<file path="src/rtl/ex_div_if.sv">
// Handshake and data bundle between the ID/EX stage and the iterative divide unit.
interface ex_div_if;
    logic        valid_in;
    logic        div_op;
    logic        rem_op;
    logic        is_unsign;
    logic        is_word;
    logic [63:0] data1;
    logic [63:0] data2;
    logic [4:0]  rd_in;
    logic        kill;
    logic        stall;
    logic        done;
    logic [63:0] result;
    logic [4:0]  rd_out;

    modport master (
        output valid_in, div_op, rem_op, is_unsign, is_word,
        output data1, data2, rd_in, kill,
        input  stall, done, result, rd_out
    );

    modport slave (
        input  valid_in, div_op, rem_op, is_unsign, is_word,
        input  data1, data2, rd_in, kill,
        output stall, done, result, rd_out
    );
endinterface

</file>
<file path="src/rtl/ex_div_unit.sv">
// RV64M divide/remainder unit: radix-2 restoring division, one quotient bit per cycle,
// with divide-by-zero and signed-overflow results produced directly at start.
module ex_div_unit (
    input  logic     clk,
    input  logic     rst,
    ex_div_if.slave  bus
);

    typedef enum logic [1:0] {IDLE, CALC, DONE} state_t;

    state_t      state, state_nxt;
    logic        start;
    logic [6:0]  cnt;

    // Operand stage registers, captured in the start cycle
    logic        div_sel_p1;
    logic        word_p1;
    logic        q_neg_p1;
    logic        r_neg_p1;
    logic [63:0] dvsr_p1;
    logic [63:0] quo_p1;
    logic [63:0] rem_p1;
    logic [63:0] result_p1;
    logic [4:0]  rd_p1;

    logic [63:0] a_ext, b_ext, a_mag, b_mag, min_val, spec_res;
    logic        a_neg, b_neg, div_zero, ovf;
    logic [64:0] rem_sh;
    logic [63:0] diff, rem_nxt, quo_nxt, fin_val, fin_res;
    logic        ge;

    function automatic logic [63:0] sext32(input logic [31:0] v);
        logic signed [31:0] s;
        s = v;
        return 64'(s);
    endfunction

    function automatic logic [63:0] neg_if(input logic neg, input logic [63:0] v);
        return neg ? (64'd0 - v) : v;
    endfunction

    // Operand conditioning for the start cycle
    always_comb begin
        a_ext = bus.is_word ? (bus.is_unsign ? {32'd0, bus.data1[31:0]} : sext32(bus.data1[31:0]))
                            : bus.data1;
        b_ext = bus.is_word ? (bus.is_unsign ? {32'd0, bus.data2[31:0]} : sext32(bus.data2[31:0]))
                            : bus.data2;
        a_neg    = !bus.is_unsign && a_ext[63];
        b_neg    = !bus.is_unsign && b_ext[63];
        a_mag    = neg_if(a_neg, a_ext);
        b_mag    = neg_if(b_neg, b_ext);
        min_val  = bus.is_word ? 64'hFFFF_FFFF_8000_0000 : 64'h8000_0000_0000_0000;
        div_zero = (b_ext == 64'd0);
        ovf      = !bus.is_unsign && (a_ext == min_val) && (b_ext == {64{1'b1}});
        spec_res = 64'd0;
        if (div_zero)
            spec_res = bus.div_op ? {64{1'b1}} : (bus.is_word ? sext32(bus.data1[31:0]) : bus.data1);
        else if (ovf)
            spec_res = bus.div_op ? a_ext : 64'd0;
    end

    // One restoring step; the 64-bit difference is exact whenever it is kept
    always_comb begin
        rem_sh  = {rem_p1, quo_p1[63]};
        ge      = (rem_sh >= {1'b0, dvsr_p1});
        diff    = rem_sh[63:0] - dvsr_p1;
        rem_nxt = ge ? diff : rem_sh[63:0];
        quo_nxt = {quo_p1[62:0], ge};
        fin_val = div_sel_p1 ? neg_if(q_neg_p1, quo_nxt) : neg_if(r_neg_p1, rem_nxt);
        fin_res = word_p1 ? sext32(fin_val[31:0]) : fin_val;
    end

    always_ff @(posedge clk) begin
        if (rst)
            state <= IDLE;
        else
            state <= state_nxt;
    end

    always_comb begin
        state_nxt = state;
        start     = 1'b0;
        unique case (state)
            IDLE: begin
                start = bus.valid_in && (bus.div_op || bus.rem_op) && !bus.kill;
                if (start)
                    state_nxt = (div_zero || ovf) ? DONE : CALC;
            end
            CALC: begin
                if (bus.kill)
                    state_nxt = IDLE;
                else if (cnt == 7'd1)
                    state_nxt = DONE;
            end
            DONE:    state_nxt = IDLE;
            default: state_nxt = IDLE;
        endcase
    end

    always_ff @(posedge clk) begin
        if (rst) begin
            cnt        <= 7'd0;
            div_sel_p1 <= 1'b0;
            word_p1    <= 1'b0;
            q_neg_p1   <= 1'b0;
            r_neg_p1   <= 1'b0;
            dvsr_p1    <= 64'd0;
            quo_p1     <= 64'd0;
            rem_p1     <= 64'd0;
            result_p1  <= 64'd0;
            rd_p1      <= 5'd0;
        end else if (start) begin
            cnt        <= bus.is_word ? 7'd32 : 7'd64;
            div_sel_p1 <= bus.div_op;
            word_p1    <= bus.is_word;
            q_neg_p1   <= a_neg ^ b_neg;
            r_neg_p1   <= a_neg;
            dvsr_p1    <= b_mag;
            // Word dividends sit in the top half so the same MSB shift-out works
            quo_p1     <= bus.is_word ? {a_mag[31:0], 32'd0} : a_mag;
            rem_p1     <= 64'd0;
            rd_p1      <= bus.rd_in;
            if (div_zero || ovf)
                result_p1 <= spec_res;
        end else if (state == CALC && !bus.kill) begin
            cnt    <= cnt - 7'd1;
            rem_p1 <= rem_nxt;
            quo_p1 <= quo_nxt;
            if (cnt == 7'd1)
                result_p1 <= fin_res;
        end
    end

    assign bus.stall  = !rst && (start || state == CALC);
    assign bus.done   = (state == DONE);
    assign bus.result = result_p1;
    assign bus.rd_out = rd_p1;

endmodule

</file>
<file path="src/flat_wrapper.sv">
// flat-port wrapper written by rule: the top's interface ports become plain ports
module ex_div_unit_flat 
  (clk, rst, bus_valid_in, bus_div_op, bus_rem_op, bus_is_unsign, bus_is_word, bus_data1, bus_data2, bus_rd_in, bus_kill, bus_stall, bus_done, bus_result, bus_rd_out);
  ex_div_if bus_i ();
  input  logic clk;
  input  logic rst;
  input wire logic [$bits(bus_i.valid_in)-1:0] bus_valid_in;
  input wire logic [$bits(bus_i.div_op)-1:0] bus_div_op;
  input wire logic [$bits(bus_i.rem_op)-1:0] bus_rem_op;
  input wire logic [$bits(bus_i.is_unsign)-1:0] bus_is_unsign;
  input wire logic [$bits(bus_i.is_word)-1:0] bus_is_word;
  input wire logic [$bits(bus_i.data1)-1:0] bus_data1;
  input wire logic [$bits(bus_i.data2)-1:0] bus_data2;
  input wire logic [$bits(bus_i.rd_in)-1:0] bus_rd_in;
  input wire logic [$bits(bus_i.kill)-1:0] bus_kill;
  output wire logic [$bits(bus_i.stall)-1:0] bus_stall;
  output wire logic [$bits(bus_i.done)-1:0] bus_done;
  output wire logic [$bits(bus_i.result)-1:0] bus_result;
  output wire logic [$bits(bus_i.rd_out)-1:0] bus_rd_out;
  assign bus_i.valid_in = bus_valid_in;
  assign bus_i.div_op = bus_div_op;
  assign bus_i.rem_op = bus_rem_op;
  assign bus_i.is_unsign = bus_is_unsign;
  assign bus_i.is_word = bus_is_word;
  assign bus_i.data1 = bus_data1;
  assign bus_i.data2 = bus_data2;
  assign bus_i.rd_in = bus_rd_in;
  assign bus_i.kill = bus_kill;
  assign bus_stall = bus_i.stall;
  assign bus_done = bus_i.done;
  assign bus_result = bus_i.result;
  assign bus_rd_out = bus_i.rd_out;
  ex_div_unit u_core (.clk(clk), .rst(rst), .bus(bus_i));
endmodule
</file>
<file path="config.mk">
export PLATFORM = ihp-sg13g2
export DESIGN_NAME = ex_div_unit_flat
export DESIGN_NICKNAME = d
export VERILOG_FILES = /design/src/rtl/ex_div_if.sv /design/src/rtl/ex_div_unit.sv /design/src/flat_wrapper.sv
export SDC_FILE = /design/constraint.sdc
export NUM_CORES = 1
export LEC_CHECK = 0
export BUFFER_PORTS_ARGS = -buffer_cell sg13g2_buf_2
export CAP_MARGIN = 20
export CORE_MARGIN = 20
export CORE_UTILIZATION = 45
export CTS_CLUSTER_SIZE = 5
export DETAILED_ROUTE_END_ITERATION = 10
export PLACE_DENSITY = 0.75
export SETUP_SLACK_MARGIN = 0.1
export SYNTH_ARGS = -nofsm -noshare
export SYNTH_HDL_FRONTEND = slang
export SYNTH_SLANG_ARGS = --single-unit
</file>
<file path="constraint.sdc">
create_clock -name clk -period 3.59 [get_ports clk]
set_input_delay 0.1795 -clock clk [delete_from_list [all_inputs] [get_ports clk]]
set_output_delay 0.1795 -clock clk [all_outputs]
set_load 0.005 [all_outputs]
</file>
# Word level (Yosys, flattened, before mapping)
# Index checks and enable logic that the tools add are counted.
# totals
ff_bits	274
inputBits	141
output_inout_bits	71
word_cells	81
# classes
addsub	6
n_lt_le_gt_ge	1
eq_ne	8
n_mux	33
n_bitwise	1
n_reduce_logical	21
# op_table
cell	count
64-bit two-way mux	23
1-bit by 64-bit subtractor with 64-bit output (first input constant)	4
65-bit by 64-bit greater-or-equal comparator with 1-bit output	1
64-bit equality test	1
64-bit equality test (second input constant)	1
64-bit zero test	1
64-bit subtractor	1
63-bit two-way mux	1
7-bit two-way mux	3
1-bit logical AND	8
2-bit two-way mux	4
7-bit by 1-bit equality test with 1-bit output (second input constant)	1
7-bit by 1-bit subtractor with 7-bit output (second input constant)	1
2-bit one-hot mux with 2 select lines	1
2-bit nonzero test	2
1-bit zero test	3
1-bit logical OR	3
3-bit by 2-bit inequality test with 1-bit output (second input constant)	1
3-bit AND reduction	1
2-bit by 1-bit equality test with 1-bit output (second input constant)	1
2-bit equality test (second input constant)	1
2-bit zero test	1
2-bit by 1-bit inequality test with 1-bit output (second input constant)	1
2-bit inequality test (second input constant)	1
other kinds (4)	4

# Depth between registers and ports, before layout
# Gate-level depths: netlist of the first run.
# logic_depth
depth_word	9
ltp_mapped	30
ltp_nobuf	19

# Worst setup path after synthesis of the first run
# Ideal clock, no wire load.
# synth_timing
path_kind	reg2reg
start	reg u_core.dvsr_p1[41]
end	reg u_core.result_p1[63] (netlist: u_core.bus.result[63])
setup_time_ns	0.123
t_arrival_ns	3.456
required_ns	3.467
path_slack_ns	0.010
path_stages_with_launch	29
n_path_buf	9
synth_period_minus_slack_ns	3.580
cell_sequence	dfrbpq_1 buf_8 nor2b_2 buf_8 or4_1 buf_4 nor4_2 and4_1 o21ai_1 and4_1 o21ai_1 buf_4 a221oi_1 or4_1 buf_4 or3_1 buf_4 or4_1 buf_4 or4_1 buf_4 nor4_2 nand2_1 buf_4 nor4_2 nand3b_1 nand4_1 nor3_2 o21ai_1
# synth_via
elab_chain_len	9
elab_cells_between_ends	12
classes_between	add/sub (3); order compare (1); mux (8)
# synth_lines
item	line_no	text
start, declared	ex_div_unit.sv:20	logic [63:0] dvsr_p1;
start signal, assigned	ex_div_unit.sv:118	dvsr_p1 <= b_mag;
64-bit subtractor or 65-bit by 64-bit greater-or-equal comparator with 1-bit output (tied branches)	ex_div_unit.sv:66, ex_div_unit.sv:65	
64-bit two-way mux	ex_div_unit.sv:67	rem_nxt = ge ? diff : rem_sh[63:0];
1-bit by 64-bit subtractor with 64-bit output	ex_div_unit.sv:39	return neg ? (64'd0 - v) : v;
64-bit two-way mux	ex_div_unit.sv:39	
64-bit two-way mux *	ex_div_unit.sv:69	fin_val = div_sel_p1 ? neg_if(q_neg_p1, quo_nxt) : neg_if(r_neg_p1, rem_nxt);
64-bit two-way mux *	ex_div_unit.sv:70	fin_res = word_p1 ? sext32(fin_val[31:0]) : fin_val;
64-bit two-way mux *	ex_div_unit.sv:129	if (cnt == 7'd1)
64-bit two-way mux *	ex_div_unit.sv:125	end else if (state == CALC && !bus.kill) begin
64-bit two-way mux *	ex_div_unit.sv:112	end else if (start) begin
end signal, assigned	ex_div_unit.sv:124	result_p1 <= spec_res;
end signal, assigned	ex_div_unit.sv:130	result_p1 <= fin_res;
end, declared	ex_div_unit.sv:23	logic [63:0] result_p1;
# Mark *: on every way between the ends. The rest lies on a longest branch, timed or not. The select of a mux whose other input is x is not followed.
# A chain may end at the register's enable or synchronous reset.

# Worst setup path after layout of the first run
# layout_timing
start	reg u_core.dvsr_p1[5]
end	reg u_core.result_p1[61] (netlist: u_core.bus.result[61])
# Same word-level chain as after synthesis.

==> flow_summary.ini, run 1 <==
[run_status]
status = complete, but fails checks
violations = negative setup slack

[power]
p_leak_nw = 3790
seqPwrFrac_pct = 37.1
peakVddDrop_uv = 5874
internal_power_mw = 8.332
p_comb_share_pct = 30.4
cellPowerDensity_nw_per_um2 = 191.9
power_switching_mw = 3.431
pwr-share-clk_pct = 32.5
power.share.switching_pct = 29.16

[drt]
detail_route.iter0.violations = 2853
routed_wl_mm = 155.1
drc = 0
num_vias = 33836
avgViaCountPerCell = 6.571
final_antenna_net_count = 0
drt_first_pass_iters = 5
post_drt_wl_per_cell_um = 30.12

[floorplan]
ios = 212
dieArea_sq_um = 148200
num_tap_cells = 0
initial_core_util_pct = 45.67
rows = 90
coreArea_sq_um = 117200
dieWidth_um = 385.0
die_y_um = 385.0

[placement]
io_buffers = 211
numPlacedInstances = 4935
dpl.hpwl_mm = 126.2
place.gp.congestion = 0.5807

[setup_path]
cp-end-kind = flip-flop
path_class = reg2reg
crit_slowest_cell = or4_1
critPathLaunchType = flip-flop
path_delay_family = simple AND/OR/NAND/NOR gates
cpPeakStageDelay_ns = 0.28
worstPathMaxFanout = 6
arrival_ns = 4.01
cp_common_cell = buf_1
worstPathRequired_ns = 3.76
path_buf_inv = 6

[clock_tree]
ctsLongestPathBuffers = 3
insertion_delay_ns = 0.30
clkTransAtPathRegs_ns = 0.02
cts_tree = done
cts-htree-levels = 3
cts_sinks = 274
cts_root_buf = buf_16
cts_buffers = 64

[grt]
track_usage_pct = 13.00
grt_pass1_vias = 31500
grt_pass1_wl_mm = 226.1
grt_start_max_net_pins = 9
antenna_found_initial = 0
grt_overflow = 0

[hold_path]
hold_path.class = in2reg

[sta]
setup_violations = 38
layout_setup_ws_ns = -0.2467
fmax_mhz = 260.6
worstMarginPinSlew_ns = 0.5763
period_share_pct = 106.9
tns_ns = -5.392
maxSlewViolCount = 0
hold_violations = 0
rsz0062_at_grt = true
layout_min_cycle_time_ns = 3.837
slew_headroom_pct = 77.01
drv_fanout = 0
skew_ns = 0.01625

[synth]
synth_ff_type = dfrbpq_1
synth.cell_area_sq_um = 53550
yosysSeqAreaShare_pct = 25.07
syn_avg_cell_area_sq_um = 12.17
syn_inst = 4400
yosys_warnings = 1
synth_cell_types = 41
ys_ff_latch = 274

[cells_and_area]
ff_latch_area_sq_um = 13450
fillers = 6937
layout.cells.non_filler = 5149
syn_to_final_growth_pct = 14.53
fin_nets = 5290
num_antenna_cells = 0
post_route_cells_drive_above_1_share_pct = 10.58
final_common_cell = buf_1
multi_input_area_sq_um = 33440
final_core_util_pct = 52.31
mostFrequentLayoutCells = 701 x buf_1, 536 x nor2_1, 428 x o21ai_1

[run]
drv_cap = 0
## synthesized netlist by cell type (19+ instances only)
cell type / count / area share (%)
dfrbpq_1: 274 / 25
mux2_1: 33 / 1.1
nor4_2: 28 / 1.1
nand2_1: 427 / 5.8
inv_1: 139 / 1.4
a22oi_1: 78 / 1.6
and2_1: 78 / 1.3
buf_8: 49 / 2.2
or4_1: 23 / 0.62
nor2_1: 545 / 7.4
xnor2_1: 240 / 6.5
xor2_1: 100 / 2.7
a221oi_1: 134 / 3.6
nand3b_1: 19 / 0.45
nor4_1: 53 / 1.1
a21oi_1: 318 / 5.4
nor2b_1: 124 / 2.1
buf_4: 76 / 2.1
nand3_1: 87 / 1.5
nand2b_1: 132 / 2.2
or2_1: 71 / 1.2
nand4_1: 67 / 1.4
o21ai_1: 428 / 7.3
or3_1: 31 / 0.74
buf_2: 111 / 1.9
a21o_1: 70 / 1.7
nor3_1: 192 / 3.3
buf_1: 395 / 5.4
## per-layer routing
metal / vias up / GRT usage (%) / wire length (um)
Metal1: 16217 / - / -
Metal2: 15583 / 29.96 / 68580
Metal3: 1940 / 21.86 / 71360
Metal4: 96 / 0.7641 / 13750
Metal5: - / 0.2196 / 1408
## registers in the layout, indices dropped and copies added (netlist names), 2 cells and up
name               count
u_core.bus.result     64
u_core.bus.rd_out      5
u_core.rem_p1         64
u_core.quo_p1         64
u_core.cnt             7
u_core.state           2
u_core.dvsr_p1        64
## power groups by stage
stage          combinational, mW  sequential, mW  clock (mW)
6_report                    3.58            4.36        3.83
3_3_place_gp                3.16            4.38           0
4_1_cts                     3.32            4.36        3.81
2_1_floorplan               2.33            4.32           0
5_1_grt                     3.83            4.37        3.95
3_5_place_dp                3.20            4.38           0
## worst reg2reg max path, stage by stage (launching register included)
cell	delay, ns
dfrbpq_2	0.21
nor2b_2	0.11
or4_1	0.25
nor4_2	0.22
buf_1	0.13
a21oi_2	0.07
buf_1	0.08
buf_1	0.07
buf_1	0.08
nand2_1	0.09
xnor2_1	0.23
nand4_1	0.17
o21ai_1	0.07
a22oi_1	0.09
or3_1	0.18
or4_1	0.23
or4_1	0.28
buf_8	0.11
nor4_2	0.13
buf_2	0.13
nand4_1	0.16
o21ai_1	0.16
xnor2_1	0.13
o21ai_1	0.10
a221oi_1	0.14
a21o_1	0.10
## path summary, 6_finish.rpt
kind	startpoint	endpoint	slack, ns	cells after the start
setup / recovery	u_core.dvsr_p1[5]	u_core.bus.result[61]	-0.25	25
hold / removal	bus_rd_in[3]	u_core.bus.rd_out[3]	0.07	3
setup reg to reg	u_core.dvsr_p1[5]	u_core.bus.result[61]	-0.25	25
hold reg to reg	u_core.bus.result[37]	u_core.bus.result[37]	0.29	2
## what timing repair did
action / 4_1_cts / 5_1_grt
hold endpoints to repair: 0 / 1
setup buffers: 94 / 53
gates resized for setup: 63 / 70
endpoints found under the setup margin: 33 / 50
hold buffers: 0 / 1
pin swaps: 95 / 87
## cell type report
cell class | count | share of cell area, %
clock buffer | 65 | 4.808
clock inverter | 1 | 0.008875
inverter | 140 | 1.246
multi-input combinational | 3352 | 54.53
sequential | 274 | 21.94
tie | 274 | 3.243
timing repair buffer | 1043 | 14.23
## stage by stage
stage | area [sq um] | hold slack (ns) | power (mW) | worst slack, ns
after floorplan | 55530 | 0.2679 | 6.650 | 0.1035
after global placement | 56590 | 0.2751 | 7.545 | -0.02824
after detailed placement | 56590 | 0.2825 | 7.581 | -0.1222
after CTS | 60500 | 0.00007472 | 11.49 | -0.06009
after global routing | 61330 | 0.01642 | 12.15 | -0.4130
final | 61330 | 0.06850 | 11.77 | -0.2467
## cells by family (layout without fill, tap and decap cells)
family | count (synthesis) | after routing | synth area share [%]
AOI/OAI and AO/OA | 1037 | 1037 | 19.76
xor gates and xnor gates | 340 | 340 | 9.216
buffers and inverters | 773 | 1249 | 13.05
other | 1 | 274 | 0.01355
DFF | 274 | 274 | 25.07
muxes | 33 | 33 | 1.118
and+or+nand+nor | 1942 | 1942 | 31.78
Power figures use the tool's default switching activity.
==> run 2: changes to the inputs <==
==> constraint.sdc (replaced) <==
create_clock -name clk -period 3.59 [get_ports clk]
set_input_delay 0.718 -clock clk [delete_from_list [all_inputs] [get_ports clk]]
set_output_delay 0.718 -clock clk [all_outputs]
set_load 0.005 [all_outputs]
==> flow_summary.ini, run 2 (same netlist as run 1, synthesis figures left out) <==
[power]
p_leak_nw = 3661
p_comb_share_pct = 32.9
pwr-share-clk_pct = 31.3
internal_power_mw = 8.627
peakVddDrop_uv = 4418
cellPowerDensity_nw_per_um2 = 191.5
power_switching_mw = 3.554
power.share.switching_pct = 29.17
seqPwrFrac_pct = 35.8

[cells_and_area]
fillers = 6917
fin_nets = 5529
mostFrequentLayoutCells = 882 x buf_1, 532 x nor2_1, 428 x o21ai_1
post_route_cells_drive_above_1_share_pct = 11.53
num_antenna_cells = 0
stdcell_area_sq_um = 63610
final_common_cell = buf_1
syn_to_final_growth_pct = 18.78

[sta]
layout_min_cycle_time_ns = 3.980
rsz0062_at_grt = true
slew_headroom_pct = 74.32
setup_violations = 39
layout_setup_ws_ns = -0.3900
fmax_mhz = 251.3
hold_violations = 0
period_share_pct = 110.9
skew_ns = 0.01208
worstMarginPinSlew_ns = 0.6440
maxSlewViolCount = 0
tns_ns = -8.253
drv_fanout = 0

[setup_path]
crit_end = u_core.bus.result[61]
worstPathMaxFanout = 4
reg2reg_from = u_core.dvsr_p1[11]
cp-end-kind = flip-flop
cpPeakStageDelay_ns = 0.26
crit_slowest_cell = or4_1
arrival_ns = 4.15
worstPathRequired_ns = 3.76
rrSetupSlack_ns = -0.39
cp_common_cell = o21ai_1
rr_endpoint = u_core.bus.result[61]
rr_worst_depth = 25
critPathLaunchType = flip-flop
path_class = reg2reg
startpoint = u_core.dvsr_p1[11]

[clock_tree]
ctsLongestPathBuffers = 3
cts_buffers = 64
cts-htree-levels = 3
clkTransAtPathRegs_ns = 0.02
cts_sinks = 274
insertion_delay_ns = 0.30
cts_tree = done
cts_root_buf = buf_16

[drt]
num_vias = 34655
drc = 0
final_antenna_net_count = 0
avgViaCountPerCell = 6.432
post_drt_wl_per_cell_um = 29.60
wl_metal4_mm = 14.53
detail_route.iter0.violations = 2971
drt_first_pass_iters = 5
wl_metal3_mm = 73.57
routed_wl_mm = 159.5
metal2_length_mm = 70.00

[floorplan]
dieWidth_um = 385.0
initial_core_util_pct = 45.67
rows = 90
dieArea_sq_um = 148200
coreArea_sq_um = 117200
num_tap_cells = 0
ios = 212
die_y_um = 385.0

[grt]
grt_pass1_wl_mm = 234.3
grt_start_max_net_pins = 9
grt_overflow = 0
track_usage_pct = 13.48
grt_pass1_vias = 32894
antenna_found_initial = 0

[hold_path]
hold_path.class = reg2reg

[run]
drv_cap = 0

[placement]
place.gp.congestion = 0.5760
dpl_cell_area_sq_um = 58860
dpl.hpwl_mm = 130.4
pre_cts_ws_ns = -0.2539
io_buffers = 211

[run_status]
status = complete, but fails checks
violations = negative setup slack
[run 2: changes by cell type in the layout (fill, tap and decap cells not counted), moves of 8 or more]
| cell | before | now |
|---|---|---|
| buf_1 | 701 | 882 |
| buf_8 | 24 | 43 |
| a21oi_2 | 22 | 31 |
| a21oi_1 | 305 | 296 |
| buf_2 | 301 | 331 |
| nand2_2 | 14 | 27 |
| nand2_1 | 419 | 406 |
| buf_4 | 13 | 21 |
[run 2: timing repair]
item | CTS | global route
setup endpoints to repair | 34 | 69
pin swaps | 100 | 100
setup buffers | 89 | 40
resized for setup | 82 | 68
hold buffers | 0 | 0
[run 2: worst max-delay path: cells and delay by family, from the launching register on]
| family | cells | cell delay, ns |
|---|---|---|
| XOR/XNOR | 1 | 0.15 |
| AND/OR/NAND/NOR | 11 | 1.97 |
| flip-flops | 1 | 0.22 |
| AO/OA/AOI/OAI | 7 | 0.88 |
| buffers and inverters | 6 | 0.63 |
[run 2: area by class of cell]
class	count	area [sq um]	area share (%)
tie cells	274	1989	3.126
repair buffers	1282	10950	17.21
multi-input cells	3352	33500	52.67
clock inverters	1	5.443	0.008557
clock buffers	65	2948	4.635
flip-flops and latches	274	13450	21.14
inverters	140	763.9	1.201
[run 2: worst min path at each step]
stage	start	depth (start not counted)	slack (ns)	end
after floorplan	u_core.bus.result[57]	2	0.27	u_core.bus.result[57]
final	u_core.bus.result[51]	2	0.29	u_core.bus.result[51]
after global routing	u_core.bus.rd_out[1]	2	0.31	u_core.bus.rd_out[1]
after CTS	u_core.bus.result[57]	2	0.30	u_core.bus.result[57]
after detailed placement	u_core.bus.result[51]	2	0.28	u_core.bus.result[51]
after global placement	u_core.bus.result[47]	2	0.28	u_core.bus.result[47]
[run 2: power by group through the flow]
stage                     Sequential [mW]  Clock [mW]  Combinational [mW]
after global placement               4.38           0                3.33
after detailed placement             4.38           0                3.37
after floorplan                      4.32           0                2.34
after CTS                            4.35        3.81                3.64
after global routing                 4.36        3.94                4.28
final                                4.36        3.82                4.01
[run 2: through the flow]
stage / total power, mW / util (%) / std cells / hold WS [ns]
after floorplan: 6.657 / - / 4673 / 0.2679
after detailed placement: 7.748 / 50.21 / 5193 / 0.2822
final: 12.18 / 54.25 / 5388 / 0.2937
after global placement: 7.708 / 50.21 / 5193 / 0.2758
after global routing: 12.59 / 54.25 / 5388 / 0.3101
after CTS: 11.80 / 53.64 / 5348 / 0.2962
[run 2: layer usage]
| metal | global-route usage [%] | part of all wire [%] |
|---|---|---|
| Metal5 | 0.2653 | 0.89 |
| Metal4 | 1.290 | 9.1 |
| Metal3 | 22.65 | 46 |
| Metal2 | 30.54 | 44 |
